`src/rtl/mtimer_pkg.sv`:
```
// Shared definitions for the machine timer: register word offsets, reset values,
// bus handshake states and the half-word write helper.
package mtimer_pkg;

    localparam logic [1:0] MTIME_LO    = 2'd0;
    localparam logic [1:0] MTIME_HI    = 2'd1;
    localparam logic [1:0] MTIMECMP_LO = 2'd2;
    localparam logic [1:0] MTIMECMP_HI = 2'd3;

    localparam logic [63:0] MTIME_RESET    = 64'h0000_0000_0000_0000;
    localparam logic [63:0] MTIMECMP_RESET = 64'hFFFF_FFFF_FFFF_FFFF;

    typedef enum logic {
        BUS_IDLE = 1'b0,
        BUS_ACK  = 1'b1
    } bus_state_t;

    // Replace one 32-bit half of a 64-bit register, leaving the other half intact.
    function automatic logic [63:0] write_half(input logic [63:0] old,
                                               input logic        upper,
                                               input logic [31:0] data);
        logic [63:0] result;
        result = old;
        if (upper) result[63:32] = data;
        else       result[31:0]  = data;
        return result;
    endfunction

endpackage

```
`src/rtl/mtimer_prescaler.sv`:
```
// Prescale counter for the machine timer: pc runs 0..PRESCALE-1 and tick marks
// the last count, so mtime advances once every PRESCALE clk cycles.
module mtimer_prescaler #(
    parameter int unsigned PRESCALE = 1
) (
    input  logic clk,
    input  logic reset,
    output logic tick
);

    localparam logic [15:0] PC_LAST = 16'(PRESCALE - 1);

    logic [15:0] pc;

    assign tick = (pc == PC_LAST);

    always_ff @(posedge clk or posedge reset) begin
        if (reset) begin
            pc <= '0;
        end else if (tick) begin
            pc <= '0;
        end else begin
            pc <= pc + 16'd1;
        end
    end

endmodule

```
`src/rtl/mtimer.sv`:
```
// Machine timer: 64-bit mtime/mtimecmp behind a 32-bit req/ack register port,
// with a level interrupt raised while mtime >= mtimecmp.
module mtimer
    import mtimer_pkg::*;
#(
    parameter int unsigned PRESCALE = 1
) (
    input  logic        clk,
    input  logic        reset,
    input  logic        req,
    input  logic        we,
    input  logic [1:0]  addr,
    input  logic [31:0] wdata,
    output logic        ack,
    output logic [31:0] rdata,
    output logic        irq_mtimecmp
);

    bus_state_t  state;
    bus_state_t  state_next;
    logic        accept;
    logic        tick;
    logic        wr_en;
    logic        wr_mtime;
    logic        wr_cmp;
    logic        wr_upper;
    logic [63:0] mtime;
    logic [63:0] mtime_next;
    logic [63:0] mtimecmp;
    logic [63:0] mtimecmp_next;
    logic [31:0] read_word;

    mtimer_prescaler #(
        .PRESCALE(PRESCALE)
    ) u_prescaler (
        .clk  (clk),
        .reset(reset),
        .tick (tick)
    );

    always_ff @(posedge clk or posedge reset) begin
        if (reset) begin
            state <= BUS_IDLE;
        end else begin
            state <= state_next;
        end
    end

    // A request is only taken while idle, so the ack cycle blocks back-to-back accepts.
    always_comb begin
        state_next = state;
        accept     = 1'b0;
        if (state == BUS_IDLE) begin
            if (req) begin
                accept     = 1'b1;
                state_next = BUS_ACK;
            end
        end else begin
            state_next = BUS_IDLE;
        end
    end

    assign ack      = (state == BUS_ACK);
    assign wr_en    = accept && we;
    assign wr_mtime = wr_en && ((addr == MTIME_LO) || (addr == MTIME_HI));
    assign wr_cmp   = wr_en && ((addr == MTIMECMP_LO) || (addr == MTIMECMP_HI));
    assign wr_upper = (addr == MTIME_HI) || (addr == MTIMECMP_HI);

    always_comb begin
        read_word = mtime[31:0];
        case (addr)
            MTIME_LO:    read_word = mtime[31:0];
            MTIME_HI:    read_word = mtime[63:32];
            MTIMECMP_LO: read_word = mtimecmp[31:0];
            MTIMECMP_HI: read_word = mtimecmp[63:32];
            default:     read_word = mtime[31:0];
        endcase
    end

    // A software write to mtime wins over a coincident tick; that increment is lost.
    always_comb begin
        mtime_next = mtime;
        if (wr_mtime) begin
            mtime_next = write_half(mtime, wr_upper, wdata);
        end else if (tick) begin
            mtime_next = mtime + 64'd1;
        end
    end

    always_comb begin
        mtimecmp_next = mtimecmp;
        if (wr_cmp) begin
            mtimecmp_next = write_half(mtimecmp, wr_upper, wdata);
        end
    end

    // irq compares the registered values, so it lags any register change by one cycle.
    always_ff @(posedge clk or posedge reset) begin
        if (reset) begin
            mtime        <= MTIME_RESET;
            mtimecmp     <= MTIMECMP_RESET;
            irq_mtimecmp <= 1'b0;
            rdata        <= '0;
        end else begin
            mtime        <= mtime_next;
            mtimecmp     <= mtimecmp_next;
            irq_mtimecmp <= (mtime >= mtimecmp);
            if (accept) begin
                rdata <= read_word;
            end
        end
    end

endmodule

```
`config.mk`:
```
export PLATFORM = asap7
export DESIGN_NAME = mtimer
export DESIGN_NICKNAME = d
export VERILOG_FILES = /design/src/rtl/mtimer_pkg.sv /design/src/rtl/mtimer_prescaler.sv /design/src/rtl/mtimer.sv
export SDC_FILE = /design/constraint.sdc
export NUM_CORES = 1
export LEC_CHECK = 0
export ABC_AREA = 1
export BUFFER_PORTS_ARGS = -buffer_cell BUFx2_ASAP7_75t_R
export CORE_UTILIZATION = 40
export CORNER = WC
export DETAILED_ROUTE_END_ITERATION = 10
export PLACE_DENSITY = 0.61
export SLEW_MARGIN = 10
export SYNTH_ARGS = -nofsm -noshare
export SYNTH_HDL_FRONTEND = slang
export SYNTH_HIERARCHICAL = 1
export SYNTH_MINIMUM_KEEP_SIZE = 0
export SYNTH_SLANG_ARGS = --single-unit
```
`constraint.sdc`:
```
# times in ps, capacitances in fF
create_clock -name clk -period 1210 [get_ports clk]
set_clock_uncertainty 15 [all_clocks]
set_input_delay 60.5 -clock clk [delete_from_list [all_inputs] [get_ports clk]]
set_output_delay 60.5 -clock clk [all_outputs]
set_load 3 [all_outputs]
```
==> results of run 1 <==
-- stage by stage --
stage / cell area [um2] / instances / hold slack [ps]
after floorplan: 199 / 1680 / 63.3
after global placement: 203 / 1845 / 87.9
after detailed placement: 203 / 1845 / 87.5
after CTS: 212 / 1901 / 1.45
after global routing: 212 / 1902 / 2.16
final: 212 / 1902 / 6.30
-- where the power goes --
group	switching, uW	internal [uW]	total, uW
Clock	57.3	90.8	148
Combinational	117	106	225
Sequential	43.3	158	202
Total	218	355	575
-- metal layers --
layer	GRT usage (%)	part of all wire [%]
M4	3.68	10
M6	0	0.15
M7	0	0
M2	23.7	40
M5	1.61	1.5
M3	19.9	49
-- sequential cells by signal (all words and copies together) (netlist names) --
register	flops
mtimecmp	64
rdata	32
ack	1
irq_mtimecmp	1
u_prescaler/pc	16
mtime	64
-- synthesized netlist by cell type (2+ instances only) --
cell type,count
AND2x2,60
AND3x1,38
AND4x1,9
AO21x1,172
AO221x1,5
AO22x1,35
AOI21x1,47
AOI22x1,26
BUFx2,55
BUFx3,12
BUFx4f,2
BUFx6f,4
BUFx8,3
DFFASRHQNx1,178
INVx1,243
INVx2,3
INVx3,3
MAJx2,24
NAND2x1,113
NAND2x2,8
NAND3x1,28
NAND3x2,6
NOR2x1,185
NOR2x2,23
NOR3x1,6
OA211x2,3
OA21x2,68
OA22x2,32
OAI21x1,36
OAI22x1,4
OR2x2,4
OR3x1,12
OR4x1,15
TIEHIx1,2
XNOR2x2,28
XOR2x2,3
-- worst min-delay path, stage by stage --
cell and delay [ps]:
BUFx2 23, BUFx2 32, NAND2x1 25, AOI22x1 20
-- final cells by class --
type,instances,area (um2)
inverters,249,11.1
well taps,160,4.67
clock buffers,25,6.52
multi-input cells,997,106
flip-flops and latches,178,67.5
tie cells,178,7.79
fillers,2557,259
repair buffers,109,8.19
clock inverters,6,0.510
-- worst max-delay path by stage --
stage	end	startpoint	cells after the start
floorplan	mtimecmp[0]$_DFFE_PP1P_	reset	1
global placement	mtime[58]$_DFFE_PP0P_	ack$_DFF_PP0_	9
detailed placement	mtime[58]$_DFFE_PP0P_	ack$_DFF_PP0_	9
CTS	mtime[58]$_DFFE_PP0P_	ack$_DFF_PP0_	9
global route	mtime[58]$_DFFE_PP0P_	ack$_DFF_PP0_	9
finish	mtime[58]$_DFFE_PP0P_	ack$_DFF_PP0_	9
-- cell families after synthesis --
family / Yosys count / synth area share (%)
AOI/OAI and AO/OA: 430 / 24.4
xor gates and xnor gates: 32 / 2.69
adders and majority gates: 24 / 1.65
buffers and inverters: 327 / 9.31
DFF: 178 / 35.3
other: 2 / 0.0458
and+or+nand+nor: 511 / 26.6
==> results.json, run 1 <==
{
  "core-area_um2": 471,
  "start_util_pct": 40.6,
  "antennaDiodeCount": 0,
  "cp-end-kind": "flop",
  "cts-htree-levels": 4,
  "wl_per_cell_um": 2.42,
  "yosys.area.top_type_share_pct": 35.3,
  "cpMaxStageDelayCell": "AND3x1",
  "setup_ws_ps": 373,
  "yosysTopAreaCell": "DFFASRHQNx1",
  "fin_crit_sh_pct": 69.1,
  "hold_buffers": 25,
  "ant_nets": 0,
  "yosys_warnings": 33,
  "p_per_area_nw_per_um2": 2710,
  "hp-class": "primary input to flop",
  "fin_crit_ps": 837,
  "num_vias": 13900,
  "drt_iter0_markers": 329,
  "drive_gt1_share_pct": 23.5,
  "hold_end": "mtime[19]$_DFFE_PP0P_",
  "wirelength_um": 4600,
  "ys_seq_area_share_pct": 35.3,
  "finalHoldViolations": 0,
  "cts_root_buf": "BUFx8",
  "grt_pass1_wl_um": 6980,
  "dr.pass1.iters": 4,
  "die_w_um": 23.9,
  "synth_ff_type": "DFFASRHQNx1",
  "cts_resized": 0,
  "cp.arrival_ps": 907,
  "cts_made_buffers": 17,
  "rrSetupSlack_ps": 373,
  "async_flop_share_pct": 100,
  "gp_congestion": 0.588,
  "power.total_uw": 575,
  "ir_drop_v": 0.00196,
  "dp_hpwl_um": 3320,
  "max_slew_margin_pct": 15.6,
  "synth.area.top_cells": "DFFASRHQNx1 (35%), NOR2x1 (8.5%), AO21x1 (7.9%), INVx1 (5.6%), NAND2x1 (5.2%)",
  "synthDistinctLibCells": 45,
  "whs_path_depth": 4,
  "layout_commonest_cell": "INVx1",
  "dr_wl_m4_um": 458,
  "wl_m3_um": 2240,
  "cts_setup_buffers": 0,
  "final_nets": 1768,
  "clock_sinks": 178,
  "r2r_start": "ack$_DFF_PP0_",
  "avgSynthCellArea_um2": 0.127,
  "area_growth_pct": 10.9,
  "final_core_util_pct": 45.0,
  "fin_setup_tns_ps": 0,
  "syn_area_um2": 191,
  "die-area_um2": 569,
  "cts_tree": "done",
  "r2r_end": "mtime[58]$_DFFE_PP0P_",
  "crit_type": "flop to flop",
  "cpLargestDelayFamily": "simple AND/OR/NAND/NOR gates",
  "crit_path_start_kind": "flop",
  "syn-instance-count": 1504,
  "holdCritStartpoint": "wdata[19]",
  "critical_path_buf_inv_count": 2,
  "grt_pass1_vias": 12700,
  "clockBufferDepth": 2,
  "dp_worst_setup_slack_ps": 390,
  "wl_m2_um": 1830,
  "rsz0062_at_grt": "false",
  "clk_pin_slew_ps": 19,
  "outcome": "complete, no violations",
  "p_leak_uw": 1.99,
  "drv_cap": 0,
  "ios": 72,
  "drc": 0,
  "final_cell_mix": "INVx1 (242), NOR2x1 (185), DFFASRHQNx1 (178), TIEHIx1 (178), AO21x1 (172)",
  "num_rows": 80,
  "report.final.slew_viol_count": 0,
  "synth_seq_cells": 178,
  "grt_start_max_net_pins": 77,
  "slowest_delay_ps": 138,
  "worstMarginPinSlew_ps": 270,
  "worst_r2r_path_depth": 9,
  "clock_latency_ps": 121,
  "critPathRequiredTime_ps": 1280,
  "track_usage_pct": 9.99,
  "avgViaCountPerCell": 7.31,
  "fmax_mhz": 1200,
  "worstPathCellList": "NAND2x2 -> INVx3 -> AND3x1 -> NOR2x2 -> NOR2x1 -> BUFx2 -> AOI21x1 -> AND3x1 -> NOR2x2",
  "finalSetupViolCount": 0,
  "crit_fanout": 36,
  "dieHeight_um": 23.9,
  "gr-total-overflow": 0,
  "portBuffers": 71
}
Power figures use the tool's default switching activity.
==> inputs of run 2 (changes only) <==
--- a/config.mk
+++ b/config.mk
@@ -10,7 +10,7 @@
 export CORE_UTILIZATION = 40
 export CORNER = WC
 export DETAILED_ROUTE_END_ITERATION = 10
-export PLACE_DENSITY = 0.61
+export PLACE_DENSITY = 0.59
 export SLEW_MARGIN = 10
 export SYNTH_ARGS = -nofsm -noshare
 export SYNTH_HDL_FRONTEND = slang
==> constraint.sdc (replaced) <==
# times in ps, capacitances in fF
create_clock -name clk -period 782 [get_ports clk]
set_clock_uncertainty 15 [all_clocks]
set_input_delay 39.1 -clock clk [delete_from_list [all_inputs] [get_ports clk]]
set_output_delay 39.1 -clock clk [all_outputs]
set_load 3 [all_outputs]
==> run 2 against run 1 <==
  * Via count rose by 0.59%
  * Critical path depth fell by 1
  * Sequential power rose by 54%
  * Sequential share of layout area fell by 0.48 points
  * Critical endpoint is now mtime[19]$_DFFE_PP0P_
  * Final cell count rose by 2.1%
  * Fmax rose by 37%
==> results.json, run 2 (synthesis gave the netlist of run 1 again) <==
{
  "gp_congestion": 0.598,
  "fin_setup_tns_ps": 0,
  "report.final.slew_viol_count": 0,
  "dp_hpwl_um": 3410,
  "rrSetupSlack_ps": 170,
  "max_slew_margin_pct": 18.6,
  "dieHeight_um": 23.9,
  "critPathCapture": "mtime[19]$_DFFE_PP0P_",
  "cp.depth": 8,
  "worstMarginPinSlew_ps": 260,
  "cts-htree-levels": 4,
  "worstPathCellList": "NAND2x2 -> INVx3 -> AND3x1 -> NOR2x2 -> AO21x2 -> NAND2x1 -> OAI21x1 -> AOI22x1",
  "fin_crit_sh_pct": 78.2,
  "cts_setup_buffers": 0,
  "crit_type": "flop to flop",
  "grt_start_max_net_pins": 74,
  "grt_pass1_vias": 12500,
  "slowest_delay_ps": 98,
  "cts_made_buffers": 17,
  "rsz0062_at_grt": "false",
  "drc": 0,
  "portBuffers": 71,
  "startpoint": "ack$_DFF_PP0_",
  "cp.arrival_ps": 676,
  "hp-class": "primary input to flop",
  "clockBufferDepth": 2,
  "drt_iter0_markers": 308,
  "critPathRequiredTime_ps": 846,
  "fin_crit_ps": 612,
  "core-area_um2": 471,
  "cpLargestDelayFamily": "simple AND/OR/NAND/NOR gates",
  "p_per_area_nw_per_um2": 4160,
  "drive_gt1_share_pct": 25.2,
  "cts_resized": 0,
  "grt_pass1_wl_um": 7070,
  "crit_path_start_kind": "flop",
  "antennaDiodeCount": 0,
  "cpMaxStageDelayCell": "DFFASRHQNx1",
  "dr.pass1.iters": 4,
  "ant_nets": 0,
  "die_w_um": 23.9,
  "clk_pin_slew_ps": 20,
  "dp_worst_setup_slack_ps": 186,
  "die-area_um2": 569,
  "multi_input_area_um2": 106,
  "area_growth_pct": 12.6,
  "track_usage_pct": 10.1,
  "cts_tree": "done",
  "final_nets": 1807,
  "layout_commonest_cell": "INVx1",
  "clock_sinks": 178,
  "reg_top3": "mtime: 64 flops, mtimecmp: 64 flops, rdata: 32 flops",
  "ios": 72,
  "num_vias": 14000,
  "wl_per_cell_um": 2.39,
  "setup_ws_ps": 170,
  "outcome": "complete, no violations",
  "critical_path_buf_inv_count": 1,
  "worst_r2r_path_depth": 8,
  "gr-total-overflow": 0,
  "avgViaCountPerCell": 7.21,
  "fmax_mhz": 1630,
  "num-fill-cells": 2567,
  "start_util_pct": 40.6,
  "holdCritStartpoint": "wdata[4]",
  "cts_root_buf": "BUFx8",
  "r2r_start": "ack$_DFF_PP0_",
  "hold_buffers": 54,
  "p_leak_uw": 2.04,
  "register_area_um2": 67.5,
  "r2r_end": "mtime[19]$_DFFE_PP0P_",
  "final_core_util_pct": 45.7,
  "crit_fanout": 34,
  "final_cell_mix": "INVx1 (242), NOR2x1 (185), DFFASRHQNx1 (178), TIEHIx1 (178), AO21x1 (172)",
  "ir_drop_v": 0.00265,
  "wirelength_um": 4640,
  "cp-end-kind": "flop",
  "clock_latency_ps": 125,
  "num_rows": 80,
  "finalSetupViolCount": 0,
  "finalHoldViolations": 0,
  "drv_cap": 0
}
==> run 2: through the flow <==
step	hold slack (ps)	area [um2]	cells	total power (uW)
2_1_floorplan	41.9	199	1680	611
3_3_place_gp	70.0	204	1853	657
3_5_place_dp	68.4	204	1853	659
4_1_cts	0.274	215	1938	900
5_1_grt	0.314	215	1941	931
6_report	4.30	215	1941	896
==> run 2: where the power goes <==
part	internal, uW	switching [uW]
combinational	166	182
clock	147	88.5
sequential	245	66.5
total	557	337
==> run 2: metal layers <==
| metal | GRT usage [%] | vias up | wire length (um) |
|---|---|---|---|
| M1 | - | 5247 | - |
| M2 | 25.4 | 7976 | 1940 |
| M3 | 19.7 | 702 | 2240 |
| M4 | 2.79 | 64 | 396 |
| M5 | 1.68 | 0 | 66 |
| M6 | 0 | 0 | 0 |
| M7 | 0 | - | 0 |
==> run 2: area by class of cell <==
class	instances	share of cell area, %
Tie cell	178	3.62
Multi-Input combinational cell	997	49.1
Clock buffer	26	3.17
Clock inverter	5	0.203
Sequential cell	178	31.3
Timing Repair Buffer	148	5.19
Tap cell	160	2.17
Inverter	249	5.15
==> run 2: how the worst min path moves through the flow <==
stage	to	depth (start not counted)
after global placement	rdata[21]$_DFFE_PP0P_	2
final	mtimecmp[36]$_DFFE_PP1P_	5
after detailed placement	rdata[21]$_DFFE_PP0P_	2
after CTS	mtime[43]$_DFFE_PP0P_	4
after floorplan	mtime[19]$_DFFE_PP0P_	2
after global routing	mtime[6]$_DFFE_PP0P_	5
==> run 2: worst register-to-register path: cells and delay by family, from the launching register on <==
| family | cells | stage delay, ps |
|---|---|---|
| and+or+nand+nor | 4 | 228 |
| AOI/OAI and AO/OA | 3 | 152 |
| DFF | 1 | 98 |
| buffers and inverters | 1 | 73 |
==> inputs of run 3 (changes only) <==
==> constraint.sdc (replaced) <==
# times in ps, capacitances in fF
create_clock -name clk -period 618 [get_ports clk]
set_clock_uncertainty 15 [all_clocks]
set_input_delay 30.9 -clock clk [delete_from_list [all_inputs] [get_ports clk]]
set_output_delay 30.9 -clock clk [all_outputs]
set_load 3 [all_outputs]
==> run 3 against run 2 <==
  * Design area is 1.1% higher
  * Largest power group unchanged
  * Clock-buffer cell count stayed put
  * Worst hold slack better by 4.0 ps
  * Sequential power is 25% higher
  * Utilization is 0.50 points higher
  * Critical path depth is 2 higher
  * Highest routed layer unchanged
  * Total power is 27% higher
  * Via count is 2.0% higher
  * Die area stayed put
  * Routed wire length is 1.4% higher
  * Clock power is 25% higher
  * Critical endpoint unchanged
  * Global-route usage is 0.054 points higher
==> results.json, run 3 (synthesis gave the netlist of run 1 again) <==
{
  "outcome": "complete, no violations",
  "grt_pass1_vias": 12700,
  "final_cell_mix": "INVx1 (242), NOR2x1 (185), DFFASRHQNx1 (178), TIEHIx1 (178), AO21x1 (172)",
  "crit_fanout": 17,
  "wl_m2_um": 1920,
  "rrSetupSlack_ps": 50,
  "startpoint": "u_prescaler/pc[10]$_DFF_PP0_",
  "fin_crit_ps": 568,
  "cts_setup_buffers": 0,
  "clk_pin_slew_ps": 20,
  "drive_gt1_share_pct": 26.6,
  "layout_commonest_cell": "INVx1",
  "portBuffers": 71,
  "reg_top3": "mtime: 64 flops, mtimecmp: 64 flops, rdata: 32 flops",
  "place_inst": 1873,
  "top_layer": "M5",
  "dp_hpwl_um": 3510,
  "antennaDiodeCount": 0,
  "hold_ws_ps": 8.29,
  "crit_path_start_kind": "flop",
  "avgViaCountPerCell": 7.23,
  "ir_drop_v": 0.00314,
  "dr_wl_m4_um": 426,
  "gr-total-overflow": 0,
  "clockBufferDepth": 2,
  "cts_root_buf": "BUFx8",
  "report.final.slew_viol_count": 0,
  "worstMarginPinSlew_ps": 234,
  "cp-end-kind": "flop",
  "finalSetupViolCount": 0,
  "cts_made_buffers": 17,
  "final_nets": 1839,
  "fmax_mhz": 1760,
  "num-fill-cells": 2592,
  "register_area_um2": 67.5,
  "ant_nets": 0,
  "die_w_um": 23.9,
  "cts_tree": "done",
  "dr.pass1.iters": 4,
  "track_usage_pct": 10.2,
  "ios": 72,
  "num_vias": 14300,
  "drc": 0,
  "area_growth_pct": 13.8,
  "cp.arrival_ps": 640,
  "fin_setup_tns_ps": 0,
  "setup_ws_ps": 49.8,
  "grt_pass1_wl_um": 7080,
  "p_per_area_nw_per_um2": 5220,
  "clock_sinks": 178,
  "wirelength_um": 4700,
  "p_leak_uw": 2.08,
  "critPathCapture": "mtime[19]$_DFFE_PP0P_",
  "dp_worst_setup_slack_ps": 69.7,
  "wl_m3_um": 2290,
  "hp-class": "primary input to flop",
  "multi_input_area_um2": 106,
  "clock_latency_ps": 122,
  "num_rows": 80,
  "gp_congestion": 0.598,
  "grt_start_max_net_pins": 65,
  "critPathRequiredTime_ps": 690,
  "finalHoldViolations": 0,
  "drt_iter0_markers": 273,
  "dieHeight_um": 23.9,
  "worst_r2r_path_depth": 10,
  "rsz0062_at_grt": "false",
  "hold_buffers": 69,
  "wl_per_cell_um": 2.38,
  "start_util_pct": 40.6,
  "r2r_start": "u_prescaler/pc[10]$_DFF_PP0_",
  "core-area_um2": 471,
  "die-area_um2": 569,
  "max_slew_margin_pct": 26.8,
  "fin_crit_sh_pct": 91.9,
  "r2r_end": "mtime[19]$_DFFE_PP0P_",
  "final_cells": 1974,
  "cts-htree-levels": 4,
  "final_core_util_pct": 46.2,
  "crit_type": "flop to flop",
  "drv_cap": 0
}
run 3: routing by layer:
metal / up-vias / track usage, %
M1: 5314 / -
M5: 0 / 1.94
M4: 73 / 2.83
M7: - / 0
M6: 0 / 0
M3: 738 / 20.0
M2: 8142 / 25.1
run 3: cell type report:
class | count | area share, %
Clock inverter | 6 | 0.228
Multi-Input combinational cell | 997 | 48.6
Timing Repair Buffer | 180 | 6.26
Tie cell | 178 | 3.58
Tap cell | 160 | 2.14
Inverter | 249 | 5.11
Clock buffer | 26 | 3.06
Sequential cell | 178 | 31.0
run 3: worst max-delay path, stage by stage (launching register included):
cell,delay (ps)
DFFASRHQNx1,113
AND4x1,41
AND2x2,34
AND2x2,42
INVx1,27
NOR2x2,22
AO21x2,84
NAND2x1,62
OAI21x1,29
AOI22x1,25
BUFx2,33
run 3: how the worst min path moves through the flow:
stage	from	end	slack, ps	depth (start not counted)
after floorplan	wdata[19]	mtime[19]$_DFFE_PP0P_	34	2
after global placement	reset	rdata[21]$_DFFE_PP0P_	49	2
after detailed placement	reset	rdata[21]$_DFFE_PP0P_	50	2
after CTS	wdata[27]	mtimecmp[59]$_DFFE_PP1P_	1	5
after global routing	wdata[3]	mtimecmp[35]$_DFFE_PP1P_	1	5
final	wdata[27]	mtimecmp[59]$_DFFE_PP1P_	8	5
run 3: where the power goes:
group          switching (uW)  total [uW]  leakage [uW]  internal (uW)
registers                78.6         389         0.414            310
clock network             113         294         0.150            181
logic                     239         454          1.52            214
run 3: stage by stage:
stage	total power [uW]	cell area [um2]
6_report	1140	218
5_1_grt	1180	218
4_1_cts	1140	218
3_5_place_dp	839	205
3_3_place_gp	836	205
2_1_floorplan	772	199
